[src/rtl/multi_spi_adc_pkg.sv]
`default_nettype none
// ============================================================================
// Module      : multi_spi_adc_pkg
// Description : Shared types and frame-timing helpers for the multi-channel
//               serial ADC front-end.
// Revision    : 1.0 - initial release
// ============================================================================
package multi_spi_adc_pkg;

    localparam int MAX_CHANNELS = 8;

    typedef enum logic [1:0] {
        IDLE  = 2'd0,
        SHIFT = 2'd1,
        GUARD = 2'd2
    } state_e;

    function automatic int calc_frame_clks(input int lead_clks, input int adc_bits,
                                           input int guard_clks);
        return lead_clks + adc_bits + guard_clks;
    endfunction

    // Half SCLK period in system clocks, floored so the frame never runs slow.
    function automatic int calc_half_div(input int clock_freq, input int sample_rate,
                                         input int frame_clks);
        return clock_freq / (2 * sample_rate * frame_clks);
    endfunction

endpackage
`default_nettype wire

[src/rtl/adc_chan_accum.sv]
`default_nettype none
// ============================================================================
// Module      : adc_chan_accum
// Description : Per-channel MISO shift register, frame accumulator and
//               power-of-two averaging divider.
// Revision    : 1.0 - initial release
// ============================================================================
module adc_chan_accum
    import multi_spi_adc_pkg::*;
#(
    parameter int ADC_BITS = 12,
    parameter int AVG_LOG2 = 0
) (
    input  logic                clk_i,
    input  logic                rst_i,
    input  logic                sample_en_i,
    input  logic                miso_i,
    input  logic                frame_done_i,
    input  logic                avg_last_i,
    output logic [ADC_BITS-1:0] result_o
);

    localparam int ACC_W = ADC_BITS + AVG_LOG2;

    logic [ADC_BITS-1:0] shreg_q;
    logic [ACC_W-1:0]    acc_q;
    logic [ADC_BITS-1:0] result_q;
    logic [ACC_W-1:0]    sum_w;

    // Accumulator is wide enough for 2^AVG_LOG2 full-scale samples.
    assign sum_w = acc_q + ACC_W'(shreg_q);

    always_ff @(posedge clk_i or posedge rst_i) begin
        if (rst_i) begin
            shreg_q  <= '0;
            acc_q    <= '0;
            result_q <= '0;
        end else begin
            if (sample_en_i) begin
                shreg_q <= {shreg_q[ADC_BITS-2:0], miso_i};
            end
            if (frame_done_i) begin
                if (avg_last_i) begin
                    acc_q    <= '0;
                    result_q <= sum_w[ACC_W-1:AVG_LOG2];
                end else begin
                    acc_q <= sum_w;
                end
            end
        end
    end

    assign result_o = result_q;

endmodule
`default_nettype wire

[src/rtl/multi_spi_adc_frontend.sv]
`default_nettype none
// ============================================================================
// Module      : multi_spi_adc_frontend
// Description : Frame sequencer for N MCP3201-class ADCs sharing SSN/SCLK,
//               with optional averaging and a valid/ready result port.
// Revision    : 1.0 - initial release
// ============================================================================
module multi_spi_adc_frontend
    import multi_spi_adc_pkg::*;
#(
    parameter int CLOCK_FREQ  = 25000000,
    parameter int SAMPLE_RATE = 50000,
    parameter int CHANNELS    = 2,
    parameter int ADC_BITS    = 12,
    parameter int LEAD_CLKS   = 3,
    parameter int GUARD_CLKS  = 2,
    parameter int AVG_LOG2    = 0
) (
    input  logic                         clock,
    input  logic                         reset,
    input  logic                         enable,
    output logic                         adc_ssn,
    output logic                         adc_sclk,
    input  logic [CHANNELS-1:0]          adc_miso,
    output logic [CHANNELS*ADC_BITS-1:0] out_data,
    output logic                         out_valid,
    input  logic                         out_ready,
    output logic                         overrun,
    input  logic                         clear_overrun
);

    localparam int FRAME_CLKS = calc_frame_clks(LEAD_CLKS, ADC_BITS, GUARD_CLKS);
    localparam int HALF_DIV   = calc_half_div(CLOCK_FREQ, SAMPLE_RATE, FRAME_CLKS);
    localparam int SHIFT_CLKS = LEAD_CLKS + ADC_BITS;
    localparam int GUARD_LEN  = GUARD_CLKS * 2 * HALF_DIV;
    localparam int AVG_N      = 1 << AVG_LOG2;
    localparam int CNT_W      = 24;
    localparam int BIT_W      = 8;
    localparam int FRM_W      = 5;
    localparam int DATA_W     = CHANNELS * ADC_BITS;

    generate
        if (HALF_DIV < 1 || CHANNELS < 1 || CHANNELS > MAX_CHANNELS ||
            GUARD_CLKS < 1 || AVG_LOG2 < 0 || AVG_LOG2 > 4) begin : g_param_check
            $error("multi_spi_adc_frontend: invalid parameters (HALF_DIV=%0d)", HALF_DIV);
        end
    endgenerate

    state_e             state_q, state_d;
    logic [CNT_W-1:0]   div_q, div_d;
    logic [CNT_W-1:0]   guard_q, guard_d;
    logic [BIT_W-1:0]   bit_q, bit_d;
    logic               sclk_q, sclk_d;
    logic [FRM_W-1:0]   frame_cnt_q, frame_cnt_d;
    logic               result_new_q;
    logic [DATA_W-1:0]  out_data_q, out_data_d;
    logic               out_valid_q, out_valid_d;
    logic               overrun_q, overrun_d;
    logic               sample_en;
    logic               frame_done;
    logic               avg_last;
    logic [DATA_W-1:0]  results;

    assign avg_last = (frame_cnt_q == FRM_W'(AVG_N - 1));

    always_ff @(posedge clock or posedge reset) begin
        if (reset) begin
            state_q      <= IDLE;
            div_q        <= '0;
            guard_q      <= '0;
            bit_q        <= '0;
            sclk_q       <= 1'b0;
            frame_cnt_q  <= '0;
            result_new_q <= 1'b0;
            out_data_q   <= '0;
            out_valid_q  <= 1'b0;
            overrun_q    <= 1'b0;
        end else begin
            state_q      <= state_d;
            div_q        <= div_d;
            guard_q      <= guard_d;
            bit_q        <= bit_d;
            sclk_q       <= sclk_d;
            frame_cnt_q  <= frame_cnt_d;
            result_new_q <= frame_done & avg_last;
            out_data_q   <= out_data_d;
            out_valid_q  <= out_valid_d;
            overrun_q    <= overrun_d;
        end
    end

    always_comb begin
        state_d     = state_q;
        div_d       = div_q;
        guard_d     = guard_q;
        bit_d       = bit_q;
        sclk_d      = sclk_q;
        frame_cnt_d = frame_cnt_q;
        sample_en   = 1'b0;
        frame_done  = 1'b0;
        case (state_q)
            IDLE: begin
                div_d   = '0;
                guard_d = '0;
                bit_d   = '0;
                sclk_d  = 1'b0;
                if (enable) begin
                    state_d = SHIFT;
                end
            end
            SHIFT: begin
                if (div_q == CNT_W'(HALF_DIV - 1)) begin
                    div_d  = '0;
                    sclk_d = ~sclk_q;
                    if (!sclk_q) begin
                        // Rising SCLK edge: capture only the data-bit periods.
                        sample_en = (bit_q >= BIT_W'(LEAD_CLKS)) && (bit_q < BIT_W'(SHIFT_CLKS));
                    end else if (bit_q == BIT_W'(SHIFT_CLKS - 1)) begin
                        bit_d      = '0;
                        guard_d    = '0;
                        frame_done = 1'b1;
                        state_d    = GUARD;
                    end else begin
                        bit_d = bit_q + BIT_W'(1);
                    end
                end else begin
                    div_d = div_q + CNT_W'(1);
                end
            end
            GUARD: begin
                sclk_d = 1'b0;
                if (guard_q == CNT_W'(GUARD_LEN - 1)) begin
                    guard_d = '0;
                    div_d   = '0;
                    state_d = enable ? SHIFT : IDLE;
                end else begin
                    guard_d = guard_q + CNT_W'(1);
                end
            end
            default: begin
                state_d = IDLE;
            end
        endcase
        if (frame_done) begin
            frame_cnt_d = avg_last ? '0 : frame_cnt_q + FRM_W'(1);
        end
    end

    // A result arriving while the previous one is still held is dropped;
    // the drop takes priority over a simultaneous clear.
    always_comb begin
        out_data_d  = out_data_q;
        out_valid_d = out_valid_q;
        overrun_d   = overrun_q;
        if (clear_overrun) begin
            overrun_d = 1'b0;
        end
        if (result_new_q) begin
            if (!out_valid_q || out_ready) begin
                out_data_d  = results;
                out_valid_d = 1'b1;
            end else begin
                overrun_d = 1'b1;
            end
        end else if (out_valid_q && out_ready) begin
            out_valid_d = 1'b0;
        end
    end

    generate
        for (genvar ch = 0; ch < CHANNELS; ch++) begin : g_chan
            adc_chan_accum #(
                .ADC_BITS (ADC_BITS),
                .AVG_LOG2 (AVG_LOG2)
            ) u_accum (
                .clk_i        (clock),
                .rst_i        (reset),
                .sample_en_i  (sample_en),
                .miso_i       (adc_miso[ch]),
                .frame_done_i (frame_done),
                .avg_last_i   (avg_last),
                .result_o     (results[ch*ADC_BITS +: ADC_BITS])
            );
        end
    endgenerate

    assign adc_ssn   = (state_q != SHIFT);
    assign adc_sclk  = sclk_q;
    assign out_data  = out_data_q;
    assign out_valid = out_valid_q;
    assign overrun   = overrun_q;

endmodule
`default_nettype wire

[config.mk]
export PLATFORM = ihp-sg13g2
export DESIGN_NAME = multi_spi_adc_frontend
export DESIGN_NICKNAME = d
export VERILOG_FILES = /design/src/rtl/multi_spi_adc_pkg.sv /design/src/rtl/adc_chan_accum.sv /design/src/rtl/multi_spi_adc_frontend.sv
export SDC_FILE = /design/constraint.sdc
export NUM_CORES = 1
export LEC_CHECK = 0
export ABC_AREA = 1
export BUFFER_PORTS_ARGS = -buffer_cell sg13g2_buf_4
export CORE_AREA = 18 18 182 185
export DETAILED_ROUTE_END_ITERATION = 7
export DIE_AREA = 0 0 200 203
export MAX_ROUTING_LAYER = Metal4
export PLACE_DENSITY = 0.72
export SLEW_MARGIN = 10
export SYNTH_ARGS = -nofsm -noshare
export SYNTH_HDL_FRONTEND = slang
export SYNTH_SLANG_ARGS = --single-unit
[constraint.sdc]
create_clock -name clock -period 3.3 [get_ports clock]
set_input_delay 0.495 -clock clock [delete_from_list [all_inputs] [get_ports clock]]
set_output_delay 0.495 -clock clock [all_outputs]
set_load 0.005 [all_outputs]
==> reports/results.ini, run 1 <==
[timing]
finalMaxSlewViolations=0
timing.slew.headroom_pct=74.6
pins_over_their_fanout_limit=1
skew_final_ps=13.8
hold_viol=0
final_period_minus_worst_setup_slack_ps=2080
sum_neg_setup_slack_ps=0
worst-slew-pin-transition_ps=637
setup_violations=0
achievable-frequency_ghz=0.482
final_cycle_share_pct=62.9
post-route-worst-setup-slack_ps=1220
unrepaired_setup_endpoints_after_global_routing=false

[cts]
buffer_type_at_the_clock_tree_root=sg13g2_buf_8
numCtsBuffers=49
clkSlewWorstSetupHoldPaths_ps=30
tritoncts=done
ctsHoldBuffers=0
htree_num_levels=5
clk_latency_ps=370
cts_setup_buffers=0
clock_path_buffers=3
total_number_of_clock_tree_sinks=163
postCtsResizedCells=0

[logic_synthesis]
synthesis.area_um2=14200
synth_net_count=879
biggest_area_consumer_among_synthesized_cells=sg13g2_dfrbpq_1
synthesized_area_divided_by_synthesized_cell_count_um2=16.3
most_area_consuming_cells_after_synthesis=sg13g2_dfrbpq_1 (56%), sg13g2_nand2_1 (8.7%), sg13g2_o21ai_1 (6.6%)
synth.distinct_cells=30
number_of_instances_in_the_synthesized_netlist=872
postSynthRegisterBits=163
synth_top_area_share_pct=56.1
ys_warn_count=1
yosysSeqAreaShare_pct=56.1

[power]
seq_power_share_pct=55.9
power.static_leakage_nw=745
share_clk_of_total_power_pct=43.3
peakVddDrop_mv=6.50
p_comb_share_pct=0.8
cell_internal_pwr_mw=4.11
power_density_cells_nw_per_um2=290
power.net_switching_uw=653
power.switching_fraction_pct=13.7

[worst_setup_path]
worst_setup_path_start_kind=flip-flop
worst_r2r_end=div_q[23]
critPathRequiredTime_ps=3550
rr_worst_depth=17
timing.critical_path.arrival_ps=2320
crit_path_end_kind=flip-flop
critical_path.reg2reg.startpoint=div_q[1]
reg2reg_setup_slack_ps=1220
critical_path.max_fanout=5
path_class=reg2reg

[global_route]
maximum_number_of_pins_on_one_net_before_global_route_repair=17
grt.total_usage_pct=9.79
overflow=0
grt_pass1_vias=6066
antenna_violations_before_repair=0
wire_length_of_the_first_global_routing_pass_um=35200

[die]
pin_count=35
die_area_um2=40600
initial_utilization_pct=53.5
tap-cell-count=0
die_h_um=203
design.core.area_um2=26600
rows=43
fp.dieW_um=200

[layout]
area_growth_pct=15.6
antenna-diode-count=0
fraction_of_layout_instances_using_a_drive_strength_above_1_pct=10.8
fillers=1316
nets_final=993

[route]
metal2_length_um=11400
antenna_violating_nets_post_route=0
route.metal4.wl_um=458
viasPerCell=5.97
drcViolationCount=0
detail_route.wl_per_cell_um=21.7
drt-initial-drc-count=251
via_count=5890
first_pass_iters=6
route.top_layer_used=Metal4
detail_route.wirelength_um=21400
metal3_length_um=9520

[status]
run_status=finished with violations
violated_checks=fanout limit

[worst_hold_path]
timing.hold.worst_endpoint=frame_cnt_q[4]
worstHoldPathType=reg2reg
hold_path.startpoint=frame_cnt_q[4]
timing.hold.worst_path_depth=1

[placed_design]
io_buffers=34
gp_congestion=0.563
dp_worst_setup_slack_ps=1240
hpwlAfterDp_um=15800

[flow_run]
cap_violations=0

[placed cells by master (no fill, tap or decap)]
cell / synthesis / routed
sg13g2_nand4_1: 18 / 18
sg13g2_a21o_1: 3 / 3
sg13g2_nand2_1: 171 / 171
sg13g2_a22oi_1: 3 / 3
sg13g2_nand2_2: 4 / 4
sg13g2_mux2_1: 37 / 37
sg13g2_inv_1: 102 / 104
sg13g2_nor2b_1: 6 / 6
sg13g2_buf_16: 0 / 16
sg13g2_and3_1: 4 / 4
sg13g2_inv_2: 6 / 7
sg13g2_nor3_2: 1 / 1
sg13g2_nand3_1: 46 / 46
sg13g2_buf_4: 1 / 34
sg13g2_nor4_1: 10 / 10
sg13g2_inv_4: 1 / 1
sg13g2_nor3_1: 22 / 22
sg13g2_xor2_1: 17 / 17
sg13g2_o21ai_1: 103 / 103
sg13g2_nand2b_2: 1 / 1
sg13g2_xnor2_1: 15 / 15
sg13g2_dfrbpq_1: 163 / 163
sg13g2_a21oi_2: 1 / 1
sg13g2_a221oi_1: 1 / 1
sg13g2_buf_8: 0 / 33
sg13g2_a21oi_1: 34 / 34
sg13g2_nand2b_1: 18 / 18
sg13g2_buf_1: 19 / 48
sg13g2_nor2_2: 7 / 7
sg13g2_nor2_1: 52 / 52
sg13g2_buf_2: 1 / 2
sg13g2_and2_1: 5 / 5
[per-layer routing]
layer	track usage, %	up-vias
Metal5	-	-
Metal4	0	0
Metal3	11.7	86
Metal2	17.2	2567
Metal1	-	3237
[worst max path at each step]
stage | from | end | slack, ps | cells past startpoint
2_1_floorplan | reset | adc_sclk | 1180 | 1
3_3_place_gp | div_q[2] | div_q[23] | 1260 | 17
3_5_place_dp | div_q[2] | div_q[23] | 1240 | 17
4_1_cts | div_q[2] | div_q[23] | 1230 | 17
5_1_grt | div_q[2] | div_q[23] | 990 | 17
6_report | div_q[1] | div_q[23] | 1220 | 17
[sequential cells by signal (all words and copies together) (netlist names)]
| name | cells |
|---|---|
| overrun | 1 |
| out_valid | 1 |
| adc_sclk | 1 |
| g_chan.u_accum.shreg_q | 24 |
| g_chan.u_accum.acc_q | 24 |
| bit_q | 8 |
| guard_q | 24 |
| div_q | 24 |
| result_new_q | 1 |
| out_data | 24 |
| state_q | 2 |
| frame_cnt_q | 5 |
| g_chan.u_accum.result_o | 24 |
[final cells by class]
class                      instances  area (um^2)  share of cell area [%]
multi-input combinational        579         5480                    33.3
clock buffer                      49         1500                    9.14
inverter                         109          611                    3.71
sequential                       163         7990                    48.5
timing repair buffer              84          860                    5.22
clock inverter                     3         16.3                  0.0992
[synth_stat cells]
cell type,instances
sg13g2_a21o_1,3
sg13g2_a21oi_1,34
sg13g2_a21oi_2,1
sg13g2_a221oi_1,1
sg13g2_a22oi_1,3
sg13g2_and2_1,5
sg13g2_and3_1,4
sg13g2_buf_1,19
sg13g2_buf_2,1
sg13g2_buf_4,1
sg13g2_dfrbpq_1,163
sg13g2_inv_1,102
sg13g2_inv_2,6
sg13g2_inv_4,1
sg13g2_mux2_1,37
sg13g2_nand2_1,171
sg13g2_nand2_2,4
sg13g2_nand2b_1,18
sg13g2_nand2b_2,1
sg13g2_nand3_1,46
sg13g2_nand4_1,18
sg13g2_nor2_1,52
sg13g2_nor2_2,7
sg13g2_nor2b_1,6
sg13g2_nor3_1,22
sg13g2_nor3_2,1
sg13g2_nor4_1,10
sg13g2_o21ai_1,103
sg13g2_xnor2_1,15
sg13g2_xor2_1,17
[power groups by stage]
stage | Combinational, mW | Clock [mW] | Sequential [mW]
floorplan | 0.0199 | 0 | 2.69
global placement | 0.0366 | 0 | 2.69
detailed placement | 0.0368 | 0 | 2.69
CTS | 0.0371 | 2.09 | 2.67
global route | 0.0402 | 2.17 | 2.67
finish | 0.0361 | 2.06 | 2.67
[worst max-delay path: stages, from the launching register on]
cell and delay, ps:
sg13g2_dfrbpq_1 230, sg13g2_nand2_2 70, sg13g2_nor2_2 70, sg13g2_nand3_1 140, sg13g2_nor2_2 100, sg13g2_nand2_2 80, sg13g2_nor2_2 90, sg13g2_nand4_1 220
sg13g2_nor2_2 110, sg13g2_nand3_1 140, sg13g2_nand2b_2 160, sg13g2_nor2_2 80, sg13g2_nand3_1 140, sg13g2_nor2_2 110, sg13g2_inv_2 50, sg13g2_nor2_2 50
sg13g2_nand3_1 80, sg13g2_nand2_1 50
[cells by family after synthesis]
group,Yosys count,share of synthesized area (%)
flip-flops,163,56.1
AND/OR/NAND/NOR,365,21.1
AO/OA/AOI/OAI,145,9.43
buffers and inverters,130,5.42
XOR/XNOR,32,3.26
multiplexers,37,4.71
[per-stage QoR]
step                      power (mW)  instance area, um^2  std cells  util, %  hold WS, ps
after CTS                       4.79                16500        987     61.9          279
after detailed placement        2.73                14900        935     56.2          272
final                           4.77                16500        987     61.9          279
after global routing            4.88                16500        987     61.9          275
after global placement          2.73                14900        935     56.2          267
after floorplan                 2.71                14200        872        -          256
No activity file was read; power rests on OpenSTA's default activity.
==> inputs of run 2 (changes only) <==
--- a/config.mk
+++ b/config.mk
@@ -5,11 +5,11 @@
 export SDC_FILE = /design/constraint.sdc
 export NUM_CORES = 1
 export LEC_CHECK = 0
-export ABC_AREA = 1
+export ABC_AREA = 0
 export BUFFER_PORTS_ARGS = -buffer_cell sg13g2_buf_4
-export CORE_AREA = 18 18 182 185
+export CORE_AREA = 18 18 188 191
 export DETAILED_ROUTE_END_ITERATION = 7
-export DIE_AREA = 0 0 200 203
+export DIE_AREA = 0 0 206 209
 export MAX_ROUTING_LAYER = Metal4
 export PLACE_DENSITY = 0.72
 export SLEW_MARGIN = 10
==> constraint.sdc (replaced) <==
create_clock -name clock -period 1.9 [get_ports clock]
set_input_delay 0.285 -clock clock [delete_from_list [all_inputs] [get_ports clock]]
set_output_delay 0.285 -clock clock [all_outputs]
set_load 0.005 [all_outputs]
==> reports/results.ini, run 2 <==
[status]
run_status=finished with violations  ; unchanged
violated_checks=fanout limit  ; unchanged

[worst_setup_path]
worst_setup_path_start_kind=flip-flop  ; unchanged
slowest_delay_ps=190  ; was 230 ps
path_class=reg2reg  ; unchanged
worst_path_max_delay_cell=sg13g2_dfrbpq_2  ; was sg13g2_dfrbpq_1
crit_path_cell_trace=or2_1, a221oi_1, buf_2, o21ai_1, nand3_1, nand2_1, a221oi_1, buf_1, nor4_2, o21ai_1, xnor2_1, o21ai_1, mux2_1  ; was nand2_2, nor2_2, nand3_1, nor2_2, nand2_2, nor2_2, nand4_1, nor2_2, nand3_1, nand2b_2, nor2_2, nand3_1, nor2_2, inv_2, nor2_2, nand3_1, nand2_1
timing.critical_path.arrival_ps=2080  ; was 2320 ps
cp.buffers_inverters=2  ; was 1
critical-path-top-cell-by-count=sg13g2_o21ai_1  ; was sg13g2_nor2_2
critPathRequiredTime_ps=2150  ; was 3550 ps
critPathTopFamily=compound AO/OA/AOI/OAI gates  ; was simple AND/OR/NAND/NOR gates
crit_path_end_kind=flip-flop  ; unchanged
reg2reg_setup_slack_ps=60  ; was 1220 ps
critical_path.max_fanout=5  ; unchanged

[global_route]
maximum_number_of_pins_on_one_net_before_global_route_repair=17  ; unchanged
overflow=0  ; unchanged
wire_length_of_the_first_global_routing_pass_um=39100  ; was 35,200 um
grt.total_usage_pct=10.2  ; was 9.79%
antenna_violations_before_repair=0  ; unchanged
grt_pass1_vias=6609  ; was 6,066

[power]
power_density_cells_nw_per_um2=479  ; was 290 nW/um^2
power.static_leakage_nw=801  ; was 745 nW
peakVddDrop_mv=13.1  ; was 6.50 mV

[die]
initial_utilization_pct=53.4  ; was 53.5%
die_area_um2=43100  ; was 40,600 um^2
rows=45  ; was 43
design.core.area_um2=28800  ; was 26,600 um^2
die_h_um=209  ; was 203 um
tap-cell-count=0  ; unchanged
pin_count=35  ; unchanged
fp.dieW_um=206  ; was 200 um

[logic_synthesis]
post_synth_xor_area_fraction_pct=6.41  ; was 3.26%
biggest_area_consumer_among_synthesized_cells=sg13g2_dfrbpq_1  ; unchanged
synth-main-ff-cell=sg13g2_dfrbpq_1  ; unchanged
most_area_consuming_cells_after_synthesis=sg13g2_dfrbpq_1 (52%), sg13g2_o21ai_1 (8.8%), sg13g2_mux2_1 (5.2%)  ; was sg13g2_dfrbpq_1 (56%), sg13g2_nand2_1 (8.7%), sg13g2_o21ai_1 (6.6%)
synthesis.area_um2=15400  ; was 14,200 um^2
ys_warn_count=1  ; unchanged
muxShareOfSynthArea_pct=5.18  ; was 4.71%
yosysSeqAreaShare_pct=51.8  ; was 56.1%
post_synth_and_or_nand_nor_area_fraction_pct=18.3  ; was 21.1%
synth_top_area_share_pct=51.8  ; was 56.1%
postSynthRegisterBits=163  ; unchanged
yosysMostFrequentCell=sg13g2_dfrbpq_1  ; was sg13g2_nand2_1
synth.distinct_cells=34  ; was 30
synth_net_count=925  ; was 879
number_of_instances_in_the_synthesized_netlist=918  ; was 872
synthesized_area_divided_by_synthesized_cell_count_um2=16.8  ; was 16.3 um^2
synth_comb_area_leader=simple AND/OR/NAND/NOR gates  ; unchanged
synth_top_cells_by_count=sg13g2_dfrbpq_1 (163), sg13g2_o21ai_1 (150), sg13g2_nand2_1 (104)  ; was sg13g2_nand2_1 (171), sg13g2_dfrbpq_1 (163), sg13g2_o21ai_1 (103)
synth_compound_gate_area_share_pct=13.1  ; was 9.43%

[layout]
layout.core_utilization_pct=62.5  ; was 61.9%
finalInstanceArea_um2=18000  ; was 16,500 um^2
mostFrequentLayoutCells=sg13g2_dfrbpq_1 (154), sg13g2_o21ai_1 (150), sg13g2_buf_1 (109)  ; was sg13g2_nand2_1 (171), sg13g2_dfrbpq_1 (163), sg13g2_inv_1 (104)
final_common_cell=sg13g2_dfrbpq_1  ; was sg13g2_nand2_1
antenna-diode-count=0  ; unchanged
nets_final=1068  ; was 993
fraction_of_layout_instances_using_a_drive_strength_above_1_pct=13.8  ; was 10.8%
area_growth_pct=17.0  ; was 15.6%

[timing]
skew_final_ps=6.66  ; was 13.8 ps
sum_neg_setup_slack_ps=0  ; unchanged
setup_violations=0  ; unchanged
achievable-frequency_ghz=0.545  ; was 0.482 GHz
post-route-worst-setup-slack_ps=64.8  ; was 1220 ps
worst-slew-pin-transition_ps=348  ; was 637 ps
final_cycle_share_pct=96.6  ; was 62.9%
final_period_minus_worst_setup_slack_ps=1840  ; was 2080 ps
hold_viol=0  ; unchanged
unrepaired_setup_endpoints_after_global_routing=true  ; was false
pins_over_their_fanout_limit=1  ; unchanged
finalMaxSlewViolations=0  ; unchanged
timing.slew.headroom_pct=86.1  ; was 74.6%

[placed_design]
gp_congestion=0.559  ; was 0.563
io_buffers=34  ; unchanged
dp_worst_setup_slack_ps=-13.3  ; was 1240 ps
placedInstanceArea_um2=16200  ; was 14,900 um^2
hpwlAfterDp_um=17300  ; was 15,800 um

[cts]
clkSlewWorstSetupHoldPaths_ps=30  ; about the same
htree_num_levels=5  ; unchanged
total_number_of_clock_tree_sinks=163  ; unchanged
clock_path_buffers=3  ; unchanged
buffer_type_at_the_clock_tree_root=sg13g2_buf_8  ; unchanged
numCtsBuffers=49  ; unchanged
clk_latency_ps=370  ; about the same
ctsHoldBuffers=0  ; unchanged
tritoncts=done  ; unchanged

[worst_hold_path]
worstHoldPathType=in2reg  ; was reg2reg

[flow_run]
cap_violations=0  ; unchanged

[route]
drcViolationCount=0  ; unchanged
first_pass_iters=4  ; was 6
detail_route.wirelength_um=23900  ; was 21,400 um
antenna_violating_nets_post_route=0  ; unchanged
detail_route.wl_per_cell_um=22.5  ; was 21.7 um
viasPerCell=6.10  ; was 5.97
drt-initial-drc-count=313  ; was 251
via_count=6475  ; was 5,890

[run 2: worst paths after layout]
kind,from,end,depth (start not counted)
worst max-delay path,g_chan[0].u_accum.shreg_q[1],g_chan[0].u_accum.acc_q[11],13
worst min-delay path,adc_miso[0],g_chan[0].u_accum.shreg_q[0],2
worst max register to register,g_chan[0].u_accum.shreg_q[1],g_chan[0].u_accum.acc_q[11],13
worst min register to register,g_chan[0].u_accum.result_o[6],g_chan[0].u_accum.result_o[6],2
max in group asynchronous,reset,g_chan[0].u_accum.result_o[0],5
min in group asynchronous,reset,g_chan[1].u_accum.acc_q[5],3
[run 2: per-stage QoR]
step	total power, mW	cells	hold WS (ps)
detailed placement	5.06	988	277
global placement	5.06	988	271
floorplan	4.97	918	262
CTS	8.66	1043	82.2
global route	8.87	1062	81.7
finish	8.63	1062	113
[run 2: final cells by class]
type	count	area [um^2]
Inverter	33	185
Sequential cell	163	8000
Fill cell	1416	10800
Clock inverter	3	16.3
Multi-Input combinational cell	646	6730
Timing Repair Buffer	168	1590
Clock buffer	49	1500
[run 2: layer usage]
metal   global-route usage [%]  part of all wire (%)  routed length (um)  vias to the layer above
Metal3                    12.1                    45               10700                       72
Metal5                       -                     0                   0                        -
Metal4                       0                   1.3                 317                        0
Metal2                    18.0                    54               12900                     2877
Metal1                       -                     -                   -                     3526
[run 2: power by group]
group          total, mW  switching (mW)  internal [mW]
clock network       3.60            1.10           2.50
registers           4.78          0.0439           4.74
logic              0.252           0.146          0.105
[run 2: timing repair]
item                       in CTS  in global routing
resized for setup               2                 40
setup buffers                   3                 21
pin swaps                       2                 31
setup endpoints to repair       4                 75
[run 2: kinds of logic after synthesis]
kind of cell	count (synthesis)
AO/OA/AOI/OAI	210
multiplexers	44
flip-flops	163
AND/OR/NAND/NOR	324
buffers and inverters	109
XOR/XNOR	68
==> inputs of run 3 (changes only) <==
--- a/config.mk
+++ b/config.mk
@@ -7,11 +7,13 @@
 export LEC_CHECK = 0
 export ABC_AREA = 0
 export BUFFER_PORTS_ARGS = -buffer_cell sg13g2_buf_4
-export CORE_AREA = 18 18 188 191
+export CELL_PAD_IN_SITES_DETAIL_PLACEMENT = 1
+export CELL_PAD_IN_SITES_GLOBAL_PLACEMENT = 1
+export CORE_AREA = 18 18 205 208
 export DETAILED_ROUTE_END_ITERATION = 7
-export DIE_AREA = 0 0 206 209
+export DIE_AREA = 0 0 223 226
 export MAX_ROUTING_LAYER = Metal4
-export PLACE_DENSITY = 0.72
+export PLACE_DENSITY = 0.73
 export SLEW_MARGIN = 10
 export SYNTH_ARGS = -nofsm -noshare
 export SYNTH_HDL_FRONTEND = slang
==> reports/results.ini, run 3 (synthesis gave the netlist of run 2 again) <==
[cts]
htree_num_levels=5  ; unchanged
ctsHoldBuffers=0  ; unchanged
buffer_type_at_the_clock_tree_root=sg13g2_buf_8  ; unchanged
clkSlewWorstSetupHoldPaths_ps=30  ; about the same
clk_latency_ps=370  ; about the same
tritoncts=done  ; unchanged
clock_path_buffers=3  ; unchanged
numCtsBuffers=49  ; unchanged
total_number_of_clock_tree_sinks=163  ; unchanged

[worst_setup_path]
slowest_delay_ps=200  ; was 190 ps
critPathTopFamily=compound AO/OA/AOI/OAI gates  ; unchanged
path_class=reg2reg  ; unchanged
critPathRequiredTime_ps=2140  ; was 2150 ps
crit_path_end_kind=flip-flop  ; unchanged
cp.buffers_inverters=3  ; was 2
reg2reg_setup_slack_ps=-20  ; was 60 ps
critical-path-top-cell-by-count=sg13g2_o21ai_1  ; unchanged
critical_path.max_fanout=6  ; was 5
timing.critical_path.arrival_ps=2150  ; was 2080 ps
worst_setup_path_start_kind=flip-flop  ; unchanged
worst_path_max_delay_cell=sg13g2_a221oi_1  ; was sg13g2_dfrbpq_2
crit_path_cell_trace=and2_2, a221oi_1, buf_2, buf_1, o21ai_1, nand3_1, buf_2, o21ai_1, nand3_1, a221oi_1, nor3_2, xor2_1, a21oi_1, o21ai_1  ; was or2_1, a221oi_1, buf_2, o21ai_1, nand3_1, nand2_1, a221oi_1, buf_1, nor4_2, o21ai_1, xnor2_1, o21ai_1, mux2_1

[die]
rows=50  ; was 45
initial_utilization_pct=43.7  ; was 53.4%
tap-cell-count=0  ; unchanged
design.core.area_um2=35300  ; was 28,800 um^2
pin_count=35  ; unchanged
die_h_um=226  ; was 209 um
fp.dieW_um=223  ; was 206 um
die_area_um2=50400  ; was 43,100 um^2

[global_route]
antenna_violations_before_repair=0  ; unchanged
maximum_number_of_pins_on_one_net_before_global_route_repair=17  ; unchanged
wire_length_of_the_first_global_routing_pass_um=45000  ; was 39,100 um
overflow=0  ; unchanged
grt.total_usage_pct=10.2  ; about the same
grt_pass1_vias=7125  ; was 6,609

[timing]
pins_over_their_fanout_limit=1  ; unchanged
sum_neg_setup_slack_ps=-26.4  ; was 0 ps
hold_viol=0  ; unchanged
unrepaired_setup_endpoints_after_global_routing=true  ; unchanged
final_cycle_share_pct=101  ; was 96.6%
final_period_minus_worst_setup_slack_ps=1920  ; was 1840 ps
skew_final_ps=8.61  ; was 6.66 ps
setup_violations=3  ; was 0
post-route-worst-setup-slack_ps=-17.5  ; was 64.8 ps
worst-slew-pin-transition_ps=456  ; was 348 ps
finalMaxSlewViolations=0  ; unchanged
achievable-frequency_ghz=0.522  ; was 0.545 GHz
timing.slew.headroom_pct=81.8  ; was 86.1%
fin_hold_ws_ps=107  ; was 113 ps

[route]
metal3_length_um=11600  ; was 10,700 um
detail_route.wirelength_um=27900  ; was 23,900 um
route.top_layer_used=Metal4  ; unchanged
first_pass_iters=4  ; unchanged
detail_route.wl_per_cell_um=25.8  ; was 22.5 um
via_count=6722  ; was 6,475
drcViolationCount=0  ; unchanged
antenna_violating_nets_post_route=0  ; unchanged
drt-initial-drc-count=334  ; was 313
route.metal4.wl_um=241  ; was 317 um
metal2_length_um=16000  ; was 12,900 um
viasPerCell=6.22  ; was 6.10

[flow_run]
cap_violations=0  ; unchanged

[layout]
fraction_of_layout_instances_using_a_drive_strength_above_1_pct=13.8  ; about the same
fillers=2324  ; was 1,416
area_growth_pct=17.8  ; was 17.0%
final_common_cell=sg13g2_dfrbpq_1  ; unchanged
mostFrequentLayoutCells=sg13g2_dfrbpq_1 (157), sg13g2_o21ai_1 (150), sg13g2_buf_1 (121)  ; was sg13g2_dfrbpq_1 (154), sg13g2_o21ai_1 (150), sg13g2_buf_1 (109)
nets_final=1086  ; was 1,068
fin_cells=1080  ; was 1,062
multiInputGateArea_um2=6700  ; was 6730 um^2
antenna-diode-count=0  ; unchanged
finalInstanceArea_um2=18100  ; was 18,000 um^2
sequential_cell_area_um2=8000  ; about the same

[power]
power_density_cells_nw_per_um2=477  ; was 479 nW/um^2
peakVddDrop_mv=16.6  ; was 13.1 mV
power.static_leakage_nw=1080  ; was 801 nW

[status]
run_status=finished with violations  ; unchanged
violated_checks=fanout limit, setup timing  ; was fanout limit

[placed_design]
placedCellCount=996  ; was 988
gp_congestion=0.545  ; was 0.559
io_buffers=34  ; unchanged
dp_worst_setup_slack_ps=-69.9  ; was -13.3 ps
placedInstanceArea_um2=16300  ; was 16,200 um^2
hpwlAfterDp_um=20400  ; was 17,300 um

[worst_hold_path]
worstHoldPathType=in2reg  ; unchanged

run 3: per-stage QoR:
stage	util (%)	power, mW
global placement	46.1	5.06
floorplan	-	4.97
finish	51.4	8.66
detailed placement	46.1	5.07
CTS	50.5	8.70
global route	51.4	8.89
run 3: worst reg2reg max path, delay by kind of cell (launching register included):
family                    cells  stage delay [ps]
buffers and inverters         3              330
DFF                           1              180
AOI/OAI and AO/OA             6              640
and+or+nand+nor               4              480
xor gates and xnor gates      1              150
run 3: area by class of cell:
type / instances / share of cell area (%)
clock inverters: 3 / 0.0900
repair buffers: 186 / 9.63
inverters: 33 / 1.03
clock buffers: 49 / 8.29
flip-flops and latches: 163 / 44.1
multi-input cells: 646 / 36.9
run 3: power by group:
part / switching, mW / total [mW] / internal (mW)
logic: 0.158 / 0.265 / 0.107
registers: 0.0382 / 4.77 / 4.73
clock network: 1.12 / 3.62 / 2.50
total: 1.32 / 8.66 / 7.34
run 3: final timing paths:
kind	from	cells after the start	end
setup / recovery	g_chan[0].u_accum.shreg_q[0]	14	g_chan[0].u_accum.acc_q[10]
hold / removal	adc_miso[1]	2	g_chan[1].u_accum.shreg_q[0]
setup reg to reg	g_chan[0].u_accum.shreg_q[0]	14	g_chan[0].u_accum.acc_q[10]
hold reg to reg	g_chan[0].u_accum.result_o[3]	2	g_chan[0].u_accum.result_o[3]
max in group asynchronous	reset	5	guard_q[22]
min in group asynchronous	reset	3	g_chan[0].u_accum.acc_q[9]
run 3: layer usage:
layer | GRT usage, % | vias to the layer above
Metal1 | - | 3579
Metal3 | 11.5 | 44
Metal2 | 18.7 | 3099
Metal5 | - | -
Metal4 | 0 | 0
run 3: repair_timing:
item | 4_1_cts | 5_1_grt
pin swaps | 2 | 38
setup buffers | 2 | 30
gates resized for setup | 5 | 37
endpoints found under the setup margin | 12 | 68
gates cloned | 0 | 0
